<file path="config.mk">
export PLATFORM = ihp-sg13g2
export DESIGN_NAME = vc_d_arbiter
export DESIGN_NICKNAME = d
export VERILOG_FILES = /design/src/rtl/vc_d_arbiter_pkg.sv /design/src/rtl/vc_d_arbiter.sv
export SDC_FILE = /design/constraint.sdc
export NUM_CORES = 1
export LEC_CHECK = 0
export ABC_CLOCK_PERIOD_IN_PS = 2100
export BUFFER_PORTS_ARGS = -buffer_cell sg13g2_buf_2
export CORE_MARGIN = 24
export CORE_UTILIZATION = 45
export DETAILED_ROUTE_END_ITERATION = 16
export PLACE_DENSITY = 0.85
export SLEW_MARGIN = 20
export SYNTH_ARGS = -nofsm -noshare
export SYNTH_HDL_FRONTEND = slang
export SYNTH_SLANG_ARGS = --single-unit
</file>
<file path="constraint.sdc">
create_clock -name clk -period 2.1 [get_ports clk]
set_clock_uncertainty 0.2 [all_clocks]
set_input_delay 0.315 -clock clk [delete_from_list [all_inputs] [get_ports clk]]
set_output_delay 0.315 -clock clk [all_outputs]
set_load 0.05 [all_outputs]
</file>
<file path="src/rtl/vc_d_arbiter_pkg.sv">
// vc_d_arbiter_pkg: shared widths, destination-bit index and source encoding
package vc_d_arbiter_pkg;
    localparam int DATA_WIDTH = 6;
    localparam int CNT_WIDTH  = 8;
    localparam int DEST_BIT   = DATA_WIDTH - 1;
    typedef enum logic {SRC_VC0 = 1'b0, SRC_VC1 = 1'b1} src_e;
endpackage

</file>
<file path="src/rtl/vc_d_arbiter.sv">
// vc_d_arbiter: fixed-priority VC0/VC1 pop, 2-stage route to D0/D1 with counters and overflow flag
module vc_d_arbiter
    import vc_d_arbiter_pkg::*;
(
    input  logic                  clk,
    input  logic                  reset_L,
    input  logic                  init,
    input  logic                  vc0_empty,
    input  logic                  vc1_empty,
    input  logic [DATA_WIDTH-1:0] vc0_data_out,
    input  logic [DATA_WIDTH-1:0] vc1_data_out,
    input  logic                  d0_almost_full,
    input  logic                  d1_almost_full,
    input  logic                  d0_full,
    input  logic                  d1_full,
    output logic                  vc0_rd_enable,
    output logic                  vc1_rd_enable,
    output logic                  d0_wr_enable,
    output logic                  d1_wr_enable,
    output logic [DATA_WIDTH-1:0] d0_data_in,
    output logic [DATA_WIDTH-1:0] d1_data_in,
    output logic [CNT_WIDTH-1:0]  d0_count,
    output logic [CNT_WIDTH-1:0]  d1_count,
    output logic                  err_overflow,
    output logic                  arb_idle
);
    logic                  active, pop_ok;
    logic                  s1_valid_q, s1_valid_d;
    src_e                  s1_src_q, s1_src_d;
    logic [DATA_WIDTH-1:0] word;
    logic                  d0_wr_q, d0_wr_d, d1_wr_q, d1_wr_d;
    logic [DATA_WIDTH-1:0] d0_data_q, d0_data_d, d1_data_q, d1_data_d;
    logic [CNT_WIDTH-1:0]  d0_count_q, d0_count_d, d1_count_q, d1_count_d;
    logic                  err_q, err_d, idle_q, idle_d;
    always_comb begin
        active        = reset_L && init;
        // destination is unknown until the word arrives, so both flags gate the pop
        pop_ok        = active && !d0_almost_full && !d1_almost_full;
        vc0_rd_enable = pop_ok && !vc0_empty;
        vc1_rd_enable = pop_ok && vc0_empty && !vc1_empty;
        s1_valid_d    = vc0_rd_enable || vc1_rd_enable;
        s1_src_d      = vc1_rd_enable ? SRC_VC1 : SRC_VC0;
        word          = (s1_src_q == SRC_VC1) ? vc1_data_out : vc0_data_out;
        d0_wr_d       = s1_valid_q && !word[DEST_BIT];
        d1_wr_d       = s1_valid_q && word[DEST_BIT];
        d0_data_d     = d0_wr_d ? word : '0;
        d1_data_d     = d1_wr_d ? word : '0;
        d0_count_d    = d0_count_q + CNT_WIDTH'(d0_wr_q);
        d1_count_d    = d1_count_q + CNT_WIDTH'(d1_wr_q);
        err_d         = err_q || (d0_wr_q && d0_full) || (d1_wr_q && d1_full);
        idle_d        = vc0_empty && vc1_empty && !s1_valid_q && !d0_wr_q && !d1_wr_q;
    end
    always_ff @(posedge clk) begin
        if (!reset_L || !init) begin
            s1_valid_q <= 1'b0;
            s1_src_q   <= SRC_VC0;
            d0_wr_q    <= 1'b0;
            d1_wr_q    <= 1'b0;
            d0_data_q  <= '0;
            d1_data_q  <= '0;
            d0_count_q <= '0;
            d1_count_q <= '0;
            err_q      <= 1'b0;
            idle_q     <= 1'b1;
        end else begin
            s1_valid_q <= s1_valid_d;
            s1_src_q   <= s1_src_d;
            d0_wr_q    <= d0_wr_d;
            d1_wr_q    <= d1_wr_d;
            d0_data_q  <= d0_data_d;
            d1_data_q  <= d1_data_d;
            d0_count_q <= d0_count_d;
            d1_count_q <= d1_count_d;
            err_q      <= err_d;
            idle_q     <= idle_d;
        end
    end
    assign d0_wr_enable = d0_wr_q;
    assign d1_wr_enable = d1_wr_q;
    assign d0_data_in   = d0_data_q;
    assign d1_data_in   = d1_data_q;
    assign d0_count     = d0_count_q;
    assign d1_count     = d1_count_q;
    assign err_overflow = err_q;
    assign arb_idle     = idle_q;
endmodule

</file>
Yosys cells after proc, flatten, opt, wreduce, memory -nomap -nowiden
Index checks and enable logic that the tools add are counted.
- flip-flop bits (word level): 34
- bits of input ports: 21
- output and inout port bits: 34
- logic and storage cells: 46
- $add $sub $neg: 2
- mux-type cells: 2
- bitwise logic cells: 2
- reductions and logical operators: 30
- operator list (operator ; count):
    adder 8 x 1 -> 8 bit ; 2
    logical AND 1 bit ; 14
    zero test 1 bit ; 10
    two-way mux 6 bit ; 1
    logical OR 1 bit ; 4
    OR reduction 2 bit ; 2
    inverter 1 bit ; 2
    two-way mux 1 bit ; 1

Depth between registers and ports, before layout
Gate-level depths: netlist of the first run.
- depth after elaboration: 6
- gate-level depth with buffers: 4
- depth with buffers taken out: 3

Worst setup path after synthesis of the first run
OpenSTA, ideal clock, no wires.
- kind: input to output
- from: input port init
- to: output port vc1_rd_enable
- arrival time: 1.261 ns
- required time: 1.585 ns
- setup slack: 0.324 ns
- cell stages on the path: 3
- path buffers: 1
- path through: nand2_1 -> buf_1 -> nor4_1
- word-level cells in the longest chain between the ends: 5
- ends and longest elaborated chain (what ; line ; RTL):
    start: declaration ; vc_d_arbiter.sv:7 ; input logic init,
    logical AND 1 bit ; vc_d_arbiter.sv:36 ; active = reset_L && init;
    logical AND 1 bit (2 in series) ; vc_d_arbiter.sv:38 ; pop_ok = active && !d0_almost_full && !d1_almost_full;
    logical AND 1 bit (2 in series) ; vc_d_arbiter.sv:40 ; vc1_rd_enable = pop_ok && vc0_empty && !vc1_empty;
    end: declaration ; vc_d_arbiter.sv:17 ; output logic vc1_rd_enable,
Every way passes these cells.

Worst setup path after layout of the first run
- from: input port init
- to: output port vc0_rd_enable
- word-level cells in the longest chain between the ends: 4
- ends and longest elaborated chain (what ; line ; RTL):
    logical AND 1 bit ; vc_d_arbiter.sv:36 ;
    logical AND 1 bit (2 in series) ; vc_d_arbiter.sv:38 ;
    logical AND 1 bit ; vc_d_arbiter.sv:39 ; vc0_rd_enable = pop_ok && !vc0_empty;
    end: declaration ; vc_d_arbiter.sv:16 ; output logic vc0_rd_enable,
Every way passes these cells.

==> metrics.cfg, run 1 <==
[outcome]
status=complete, no violations

[sta]
finalCriticalPeriod_ps=1460
tightest_slew_ps=362
fmax_mhz=685
fin_ws_ps=639
slew_headroom_pct=85.6
setup_viol=0
fin_tns_setup_ps=0
period_share_pct=69.6
holdWs_ps=40.7
slew_viol_final=0
hold_viol=0
rsz0062_at_grt=no
drv_fanout=0

[power_and_ir_drop]
intPower_mw=1.06
switchingPower_uw=176
combPwrFrac_pct=3.6
p_per_area_nw_per_um2=352
p_sw_share_pct=14.3
clkPwrFrac_pct=25.5
power_leakage_nw=138
pwr-share-seq_pct=70.9
ir_drop_v=0.00274

[floorplan]
dieArea_um2=15500
start_util_pct=48.2
dieHeight_um=125
die_w_um=125
io_pins=55
rows=19
coreArea_um2=5480
tapCellCount=0

[grt]
grt_first_pass_wirelength_um=7930
grt_max_degree=9
grtUsagemetal2_pct=13.7
grt.busiest_layer=Metal2
grt_pass1_vias=1131
antenna_found_initial=0
track_usage_pct=4.81
grtUsagemetal4_pct=0
grt-ovfl-total=0
gr-usage-metal3_pct=6.38

[final_layout]
nets=246
final_cell_count_no_fill=229
drive_gt1_share_pct=30.6
area_growth_pct=33.2
n_fill_cell=283
antenna_cells=0

[detailed_routing]
wl_metal3_um=1870
routed_wl_um=5170
ant_nets=0
detail_route.vias_per_cell=4.86
drt_pass1_iterations=5
drtIter0Drc=53
metal2_length_um=3250
route.vias.total=1114
wl_per_cell_um=22.6
dr_wl_metal4_um=52
drcViolationCount=0

[synthesis]
seq_area_frac_synth_pct=63.1
netlist_area_um2=2640
synth_area_leaders=dfrbpq_1 63%, mux2_2 4.5%, or3_1 3.8%
ys_ff_latch=34
synth_top_area_share_pct=63.1
ys_warn_count=1
synthCells=127
avgSynthCellArea_um2=20.8
ys_types=24
synth_largest_area_cell=dfrbpq_1

[setup_path]
crit_path_max_fanout=8
cp-start-kind=input pin
crit_required_ps=1580
worstSetupEndpointType=output pin
crit_arrival_ps=950
critical_path_class=in2out

[clocking]
cts_setup_buffers=0
cts-resized-gates=0
cts_made_buffers=9
postCtsHoldBufs=0
clockBufferDepth=2
clk_latency_ps=220
clkTransAtPathRegs_ps=40
root_buffer=buf_4
cts.sinks=34
cts_tree=done
cts_max_level=3

[worst_hold_path]
hold_path_class=in2reg

[placement]
dp.cells=214
gp_congestion=0.529
port_buffers=54
dp_hpwl_um=4260
dpl_worst_slack_ps=632

[job]
drv_cap=0

==> routing by layer <==
metal / vias up / share of wire [%]
Metal2: 471 / 63
Metal4: 0 / 1.0
Metal3: 16 / 36
Metal1: 627 / -
Metal5: - / 0
==> cell usage after synthesis <==
library cell,instances
buf_1,4
xor2_1,4
o21ai_1,8
nand2b_1,1
or3_1,8
nor2_1,9
a21oi_1,8
nor3_2,1
inv_1,5
nand3_1,4
buf_8,1
nor3_1,1
nor4_1,4
xnor2_1,4
and2_1,6
tielo,1
nand4_1,5
tiehi,1
mux2_2,6
a221oi_1,1
nor2b_1,5
dfrbpq_1,34
nand2_1,5
a21o_1,1
==> kinds of logic (layout without fill, tap and decap cells) <==
logic type / count (synthesis) / after routing / share of synthesized area [%]
compound gates: 18 / 18 / 6.53
xor+xnor: 8 / 8 / 4.40
buf+inv: 10 / 79 / 3.02
flops: 34 / 34 / 63.1
mux: 6 / 6 / 4.54
other cells: 2 / 35 / 0.550
simple gates: 49 / 49 / 17.9
==> registers in the layout, summed over array words and instances, names as in the netlist <==
register,flops
d1_data_in,6
s1_src_q,1
arb_idle,1
d1_wr_enable,1
d0_data_in,6
d0_count,8
d0_wr_enable,1
s1_valid_q,1
d1_count,8
err_overflow,1
==> layout make-up <==
class	instances	area, um2	area share, %
clock buffer	9	131	3.72
sequential	34	1670	47.4
inverter	5	27.2	0.774
clock inverter	6	32.7	0.929
multi-input combinational	81	880	25.0
tie	35	254	7.22
timing repair buffer	59	526	15.0
==> placed cells by master (no fill, tap or decap), drive strengths merged, types with 5 or more instances in the layout <==
master,synthesis,routed
nand4,5,5
inv,5,11
buf,5,68
nand2,5,5
and2,6,6
tiehi,1,34
nor2b,5,5
mux2,6,6
a21oi,8,8
o21ai,8,8
nor2,9,9
or3,8,8
dfrbpq,34,34
==> stage by stage <==
| step | utilization (%) | cell area [um2] | power [mW] |
|---|---|---|---|
| final | 64.2 | 3520 | 1.24 |
| after global routing | 64.2 | 3520 | 1.28 |
| after CTS | 64.2 | 3520 | 1.25 |
| after detailed placement | 61.2 | 3350 | 0.931 |
| after global placement | 61.2 | 3350 | 0.930 |
| after floorplan | - | 2880 | 0.912 |
==> worst max-delay path, stage by stage <==
cell,delay (ps)
buf_2,60
nand2_1,70
buf_1,150
nor4_1,150
buf_2,200
==> final timing paths <==
path	startpoint	endpoint	slack (ps)	cells after the start
max	init	vc0_rd_enable	640	5
min	d0_almost_full	s1_valid_q	40	2
max reg2reg	s1_src_q	d1_data_in[0]	860	3
min reg2reg	err_overflow	err_overflow	110	2
==> power by group through the flow <==
| stage | clock [mW] | sequential, mW | combinational [mW] |
|---|---|---|---|
| 2_1_floorplan | 0 | 0.892 | 0.0208 |
| 3_3_place_gp | 0 | 0.887 | 0.0431 |
| 3_5_place_dp | 0 | 0.887 | 0.0440 |
| 4_1_cts | 0.324 | 0.877 | 0.0440 |
| 5_1_grt | 0.354 | 0.876 | 0.0497 |
| 6_report | 0.316 | 0.877 | 0.0449 |
Power figures use the tool's default switching activity.
==> run 2, diff against run 1 <==
Settings changed: ABC_AREA set to 1, ABC_CLOCK_PERIOD_IN_PS 2100 to 1200, PLACE_DENSITY 0.85 to 0.88.
Clock period 2.1 ns to 1.2 ns, I/O delays scaled along.
==> run 2 against run 1 <==
The flow now finishes with violations (hold timing). Largest cell class unchanged. First-iteration DRC count is 21% lower. Flip-flop and latch count stayed put. Synthesized area is 1.2% lower. Via count is 1.3% lower.
==> metrics.cfg, run 2 <==
[detailed_routing]
route.vias.total=1100
detail_route.vias_per_cell=4.33
drtIter0Drc=42
wl_per_cell_um=20.2
ant_nets=0
routed_wl_um=5140
drt_pass1_iterations=6
drcViolationCount=0

[synthesis]
post-synth-top-count-cell=dfrbpq_1
synthCells=137
ys_dominant_reg_cell=dfrbpq_1
synth_top_area_share_pct=63.8
ys_types=20
avgSynthCellArea_um2=19.0
netlist_area_um2=2610
ys_ff_latch=34
ys_warn_count=1
seq_area_frac_synth_pct=63.8
synth_largest_area_cell=dfrbpq_1
synth_common_cells=34 x dfrbpq_1, 18 x nor2_1, 17 x nor3_1
synth_area_leaders=dfrbpq_1 64%, nor3_1 5.9%, nor2_1 5.0%

[final_layout]
nets=270
area_growth_pct=41.5
layout_commonest_cell=buf_2
antenna_cells=0
final_cell_mix=54 x buf_2, 34 x tiehi, 26 x dfrbpq_1, 20 x inv_1, 18 x nor2_1
final_cell_count_no_fill=254
drive_gt1_share_pct=35.4

[floorplan]
dieHeight_um=124
tapCellCount=0
rows=19
coreArea_um2=5450
io_pins=55
start_util_pct=47.9
die_w_um=124
dieArea_um2=15400

[sta]
slew_viol_final=0
fin_ws_ps=59.2
period_share_pct=95.1
holdWs_ps=-16.7
fin_tns_setup_ps=0
slew_headroom_pct=93.7
tightest_slew_ps=158
hold_viol=1
drv_fanout=0
rsz0062_at_grt=yes
finalCriticalPeriod_ps=1140
setup_viol=0
fmax_mhz=877

[setup_path]
crit_arrival_ps=1040
crit_required_ps=1100
crit_path_max_fanout=4
critical_path_class=reg2reg
cp-start-kind=flop
worstSetupEndpointType=flop

[clocking]
clkTransAtPathRegs_ps=40
cts.sinks=34
cts_tree=done
clk_latency_ps=220
cts_made_buffers=9
cts_max_level=3
clockBufferDepth=2
root_buffer=buf_4

[placement]
dp.cells=227
dpl_worst_slack_ps=33.9
port_buffers=54
gp_congestion=0.537
dp_hpwl_um=4130

[outcome]
violations=hold timing
status=finished, violations left

[grt]
grt-ovfl-total=0
track_usage_pct=4.75
grt_max_degree=9
grt_first_pass_wirelength_um=7800
grt_pass1_vias=1154
antenna_found_initial=0

[power_and_ir_drop]
ir_drop_v=0.00446
p_per_area_nw_per_um2=595
total_power_mw=2.20
power_leakage_nw=128

[job]
drv_cap=0

[worst_hold_path]
hold_path_class=in2reg

run 2: power by group:
group	internal, mW	switching (mW)
logic	0.0479	0.0482
clock network	0.298	0.266
registers	1.53	0.00123
run 2: area by class of cell:
class,instances,area [um2]
clock buffer,10,138
clock inverter,6,32.7
fill,286,1750
inverter,16,90.7
multi-input combinational,83,836
sequential,34,1680
tie,35,254
timing repair buffer,70,660
run 2: worst max-delay path, stage by stage, from the launching register on:
cell and delay (ps):
dfrbpq_2 190, nand2_2 70, nor3_2 110, nand3_1 130
nor2b_2 110, nand2_2 70, nand2b_2 30, nor2b_2 90
run 2: timing repair:
| item | in CTS | in global routing |
|---|---|---|
| endpoints found under the setup margin | 0 | 11 |
| gates resized for setup | 0 | 5 |
| hold endpoints to repair | 6 | 1 |
| hold buffers | 6 | 1 |
| setup buffers | 0 | 5 |
run 2: logic make-up (layout without fill, tap and decap cells):
group                  count (synthesis)  count (layout)  synth area share, %
AND/OR/NAND/NOR                       75              75                 26.4
flip-flops                            34              34                 63.8
buffers and inverters                 18             102                 4.52
multiplexers                           5               5                 3.48
AO/OA/AOI/OAI                          3               3                 1.25
other                                  2              35                0.556
run 2: worst paths after layout:
| kind | startpoint | to | slack, ps | cells past startpoint |
|---|---|---|---|---|
| worst max-delay path | d0_wr_enable | d0_count[7] | 60 | 7 |
| worst min-delay path | d1_almost_full | s1_src_q | -20 | 4 |
| worst min register to register | d0_count[2] | d0_count[2] | 120 | 2 |
| worst max register to register | d0_wr_enable | d0_count[7] | 60 | 7 |
run 2: stage by stage:
step,utilization (%),hold slack [ps],cell area (um2)
finish,67.8,-16.7,3690
global route,67.8,0.882,3690
CTS,66.7,18.3,3630
detailed placement,61.8,110,3370
global placement,61.8,96.8,3370
floorplan,-,38.1,2870
run 2: per-layer routing:
layer	up-vias	GRT usage, %	wire (um)
Metal5	-	0	0
Metal3	13	6.66	2000
Metal1	660	-	-
Metal4	0	0	71
Metal2	427	13.1	3070
==> run 3, diff against run 2 <==
--- a/config.mk
+++ b/config.mk
@@ -11,5 +11,7 @@
 export CORE_MARGIN = 24
 export CORE_UTILIZATION = 45
+export CTS_CLUSTER_SIZE = 5
 export DETAILED_ROUTE_END_ITERATION = 16
+export GPL_ROUTABILITY_DRIVEN = 0
 export PLACE_DENSITY = 0.88
 export SLEW_MARGIN = 20
==> constraint.sdc (replaced) <==
create_clock -name clk -period 1.2 [get_ports clk]
set_clock_uncertainty 0.2 [all_clocks]
set_input_delay 0.18 -clock clk [delete_from_list [all_inputs] [get_ports clk]]
set_output_delay 0.18 -clock clk [all_outputs]
set_load 0.1 [all_outputs]
==> run 3 against run 2 <==
The flow now finishes without violations. Flip-flop and latch count did not move. Worst setup slack worse by 55 ps. Global-route usage shrank 0.27 points. Clock-buffer cell count unchanged. Utilization increased by 0.97 points. First-iteration DRC count up 67%. Via count rose by 1.5%. Total power rose by 0.17%. Sequential share of layout area decreased by 0.64 points. Maximum frequency decreased by 4.6%. Sequential power about the same.
==> metrics.cfg, run 3 (synthesis gave the netlist of run 2 again) <==
[floorplan]
coreArea_um2=5450
tapCellCount=0
dieArea_um2=15400
die_w_um=124
io_pins=55
start_util_pct=47.9
rows=19
dieHeight_um=124

[setup_path]
critical_path_class=reg2reg
crit_buf_inv=0
cp-start-kind=flop
critPathTopFamily=simple AND/OR/NAND/NOR gates
slowest_stage=dfrbpq_2
crit_chain=nand2_2 -> nor3_2 -> nand3_1 -> nor2b_2 -> nand2_2 -> nand2b_2 -> nor2b_2
reg2reg_to=d0_count[7]
crit_path_max_fanout=5
r2r_start=d0_wr_enable
cp_slowest_stage_delay_ps=210
ff2ff_setup_slack_ps=4
worstSetupEndpointType=flop
r2r_cells=7
crit_arrival_ps=1090
crit_required_ps=1100

[detailed_routing]
ant_nets=0
drtIter0Drc=70
detail_route.vias_per_cell=4.43
route.vias.total=1117
drt_pass1_iterations=4
routed_wl_um=5080
wl_per_cell_um=20.2
drcViolationCount=0

[clocking]
cts_max_level=3
cts_made_buffers=9
cts_tree=done
clockBufferDepth=2
cts.sinks=34
clk_latency_ps=220
clkTransAtPathRegs_ps=40
root_buffer=buf_4

[final_layout]
drive_gt1_share_pct=35.7
area_growth_pct=43.5
layout_commonest_cell=buf_2
final_cell_mix=52 x buf_2, 34 x tiehi, 26 x dfrbpq_1, 19 x inv_1, 17 x nor2_1
antenna_cells=0
finish.utilization_pct=68.8
stdcell_area_um2=3740
nets=268

[power_and_ir_drop]
ir_drop_v=0.00299
p_per_area_nw_per_um2=587
pwr-share-seq_pct=69.8
p_sw_share_pct=14.4
clkPwrFrac_pct=25.2
switchingPower_uw=317
intPower_mw=1.88
power_leakage_nw=129
combPwrFrac_pct=5.0
total_power_mw=2.20

[outcome]
status=complete, no violations

[sta]
fin_tns_setup_ps=0
finalCriticalPeriod_ps=1200
rsz0062_at_grt=yes
drv_fanout=0
slew_headroom_pct=91.2
setup_viol=0
hold_viol=0
fmax_mhz=836
tightest_slew_ps=222
slew_viol_final=0
period_share_pct=99.6
fin_ws_ps=4.47

[grt]
grt_first_pass_wirelength_um=7380
grt_pass1_vias=1136
antenna_found_initial=0
grt-ovfl-total=0
track_usage_pct=4.48
grt_max_degree=9

[placement]
dp_hpwl_um=4080
port_buffers=54
dpl_cell_area_um2=3450
dpl_worst_slack_ps=32.9

[worst_hold_path]
min_to=err_overflow
hold_path_class=in2reg
worstHoldStart=d1_full
holdPathStages=3

[job]
drv_cap=0

-- run 3: changes by cell type in the layout (fill, tap and decap cells not counted), sizes merged --
cell,change
buf,-2
-- run 3: area by class of cell --
class,instances,area (um2)
fill,266,1700
clock buffer,10,138
multi-input combinational,83,826
timing repair buffer,68,719
sequential,34,1680
inverter,16,96.2
clock inverter,6,32.7
tie,35,254
-- run 3: layer usage --
metal	vias up	track usage [%]	part of all wire, %	wire length [um]
Metal5	-	0	0	0
Metal3	8	6.56	39	2010
Metal2	458	12.0	60	3030
Metal1	651	-	-	-
Metal4	0	0	0.93	47
-- run 3: worst max-delay path by stage --
stage | slack [ps] | to | cells after the start | start
after floorplan | -100 | vc1_rd_enable | 4 | init
after global placement | 80 | d0_count[5] | 5 | init
after detailed placement | 30 | d0_count[7] | 7 | d0_wr_enable
after CTS | 20 | s1_src_q | 4 | vc1_empty
after global routing | -20 | d0_count[7] | 7 | d0_wr_enable
final | 4 | d0_count[7] | 7 | d0_wr_enable
-- run 3: metrics by stage --
step           hold WS (ps)  std cells
6_report               6.30        252
5_1_grt                30.1        252
4_1_cts                2.93        248
3_5_place_dp            107        227
3_3_place_gp            103        227
2_1_floorplan          38.1        170
-- run 3: worst min-delay path, stage by stage --
cell	delay (ps)
buf_2	60
a221oi_1	70
nor2_1	50
-- run 3: repair_timing --
action | 4_1_cts | 5_1_grt
setup buffers | 0 | 3
setup endpoints to repair | 0 | 9
endpoints found under the hold margin | 5 | 1
gates resized for setup | 0 | 2
hold buffers | 5 | 2
-- run 3: power by group through the flow --
stage,Clock (mW),Sequential [mW],Combinational [mW]
after floorplan,0,1.57,0.0435
after global placement,0,1.55,0.0963
after detailed placement,0,1.55,0.0977
after CTS,0.570,1.54,0.105
after global routing,0.618,1.53,0.118
final,0.554,1.54,0.109
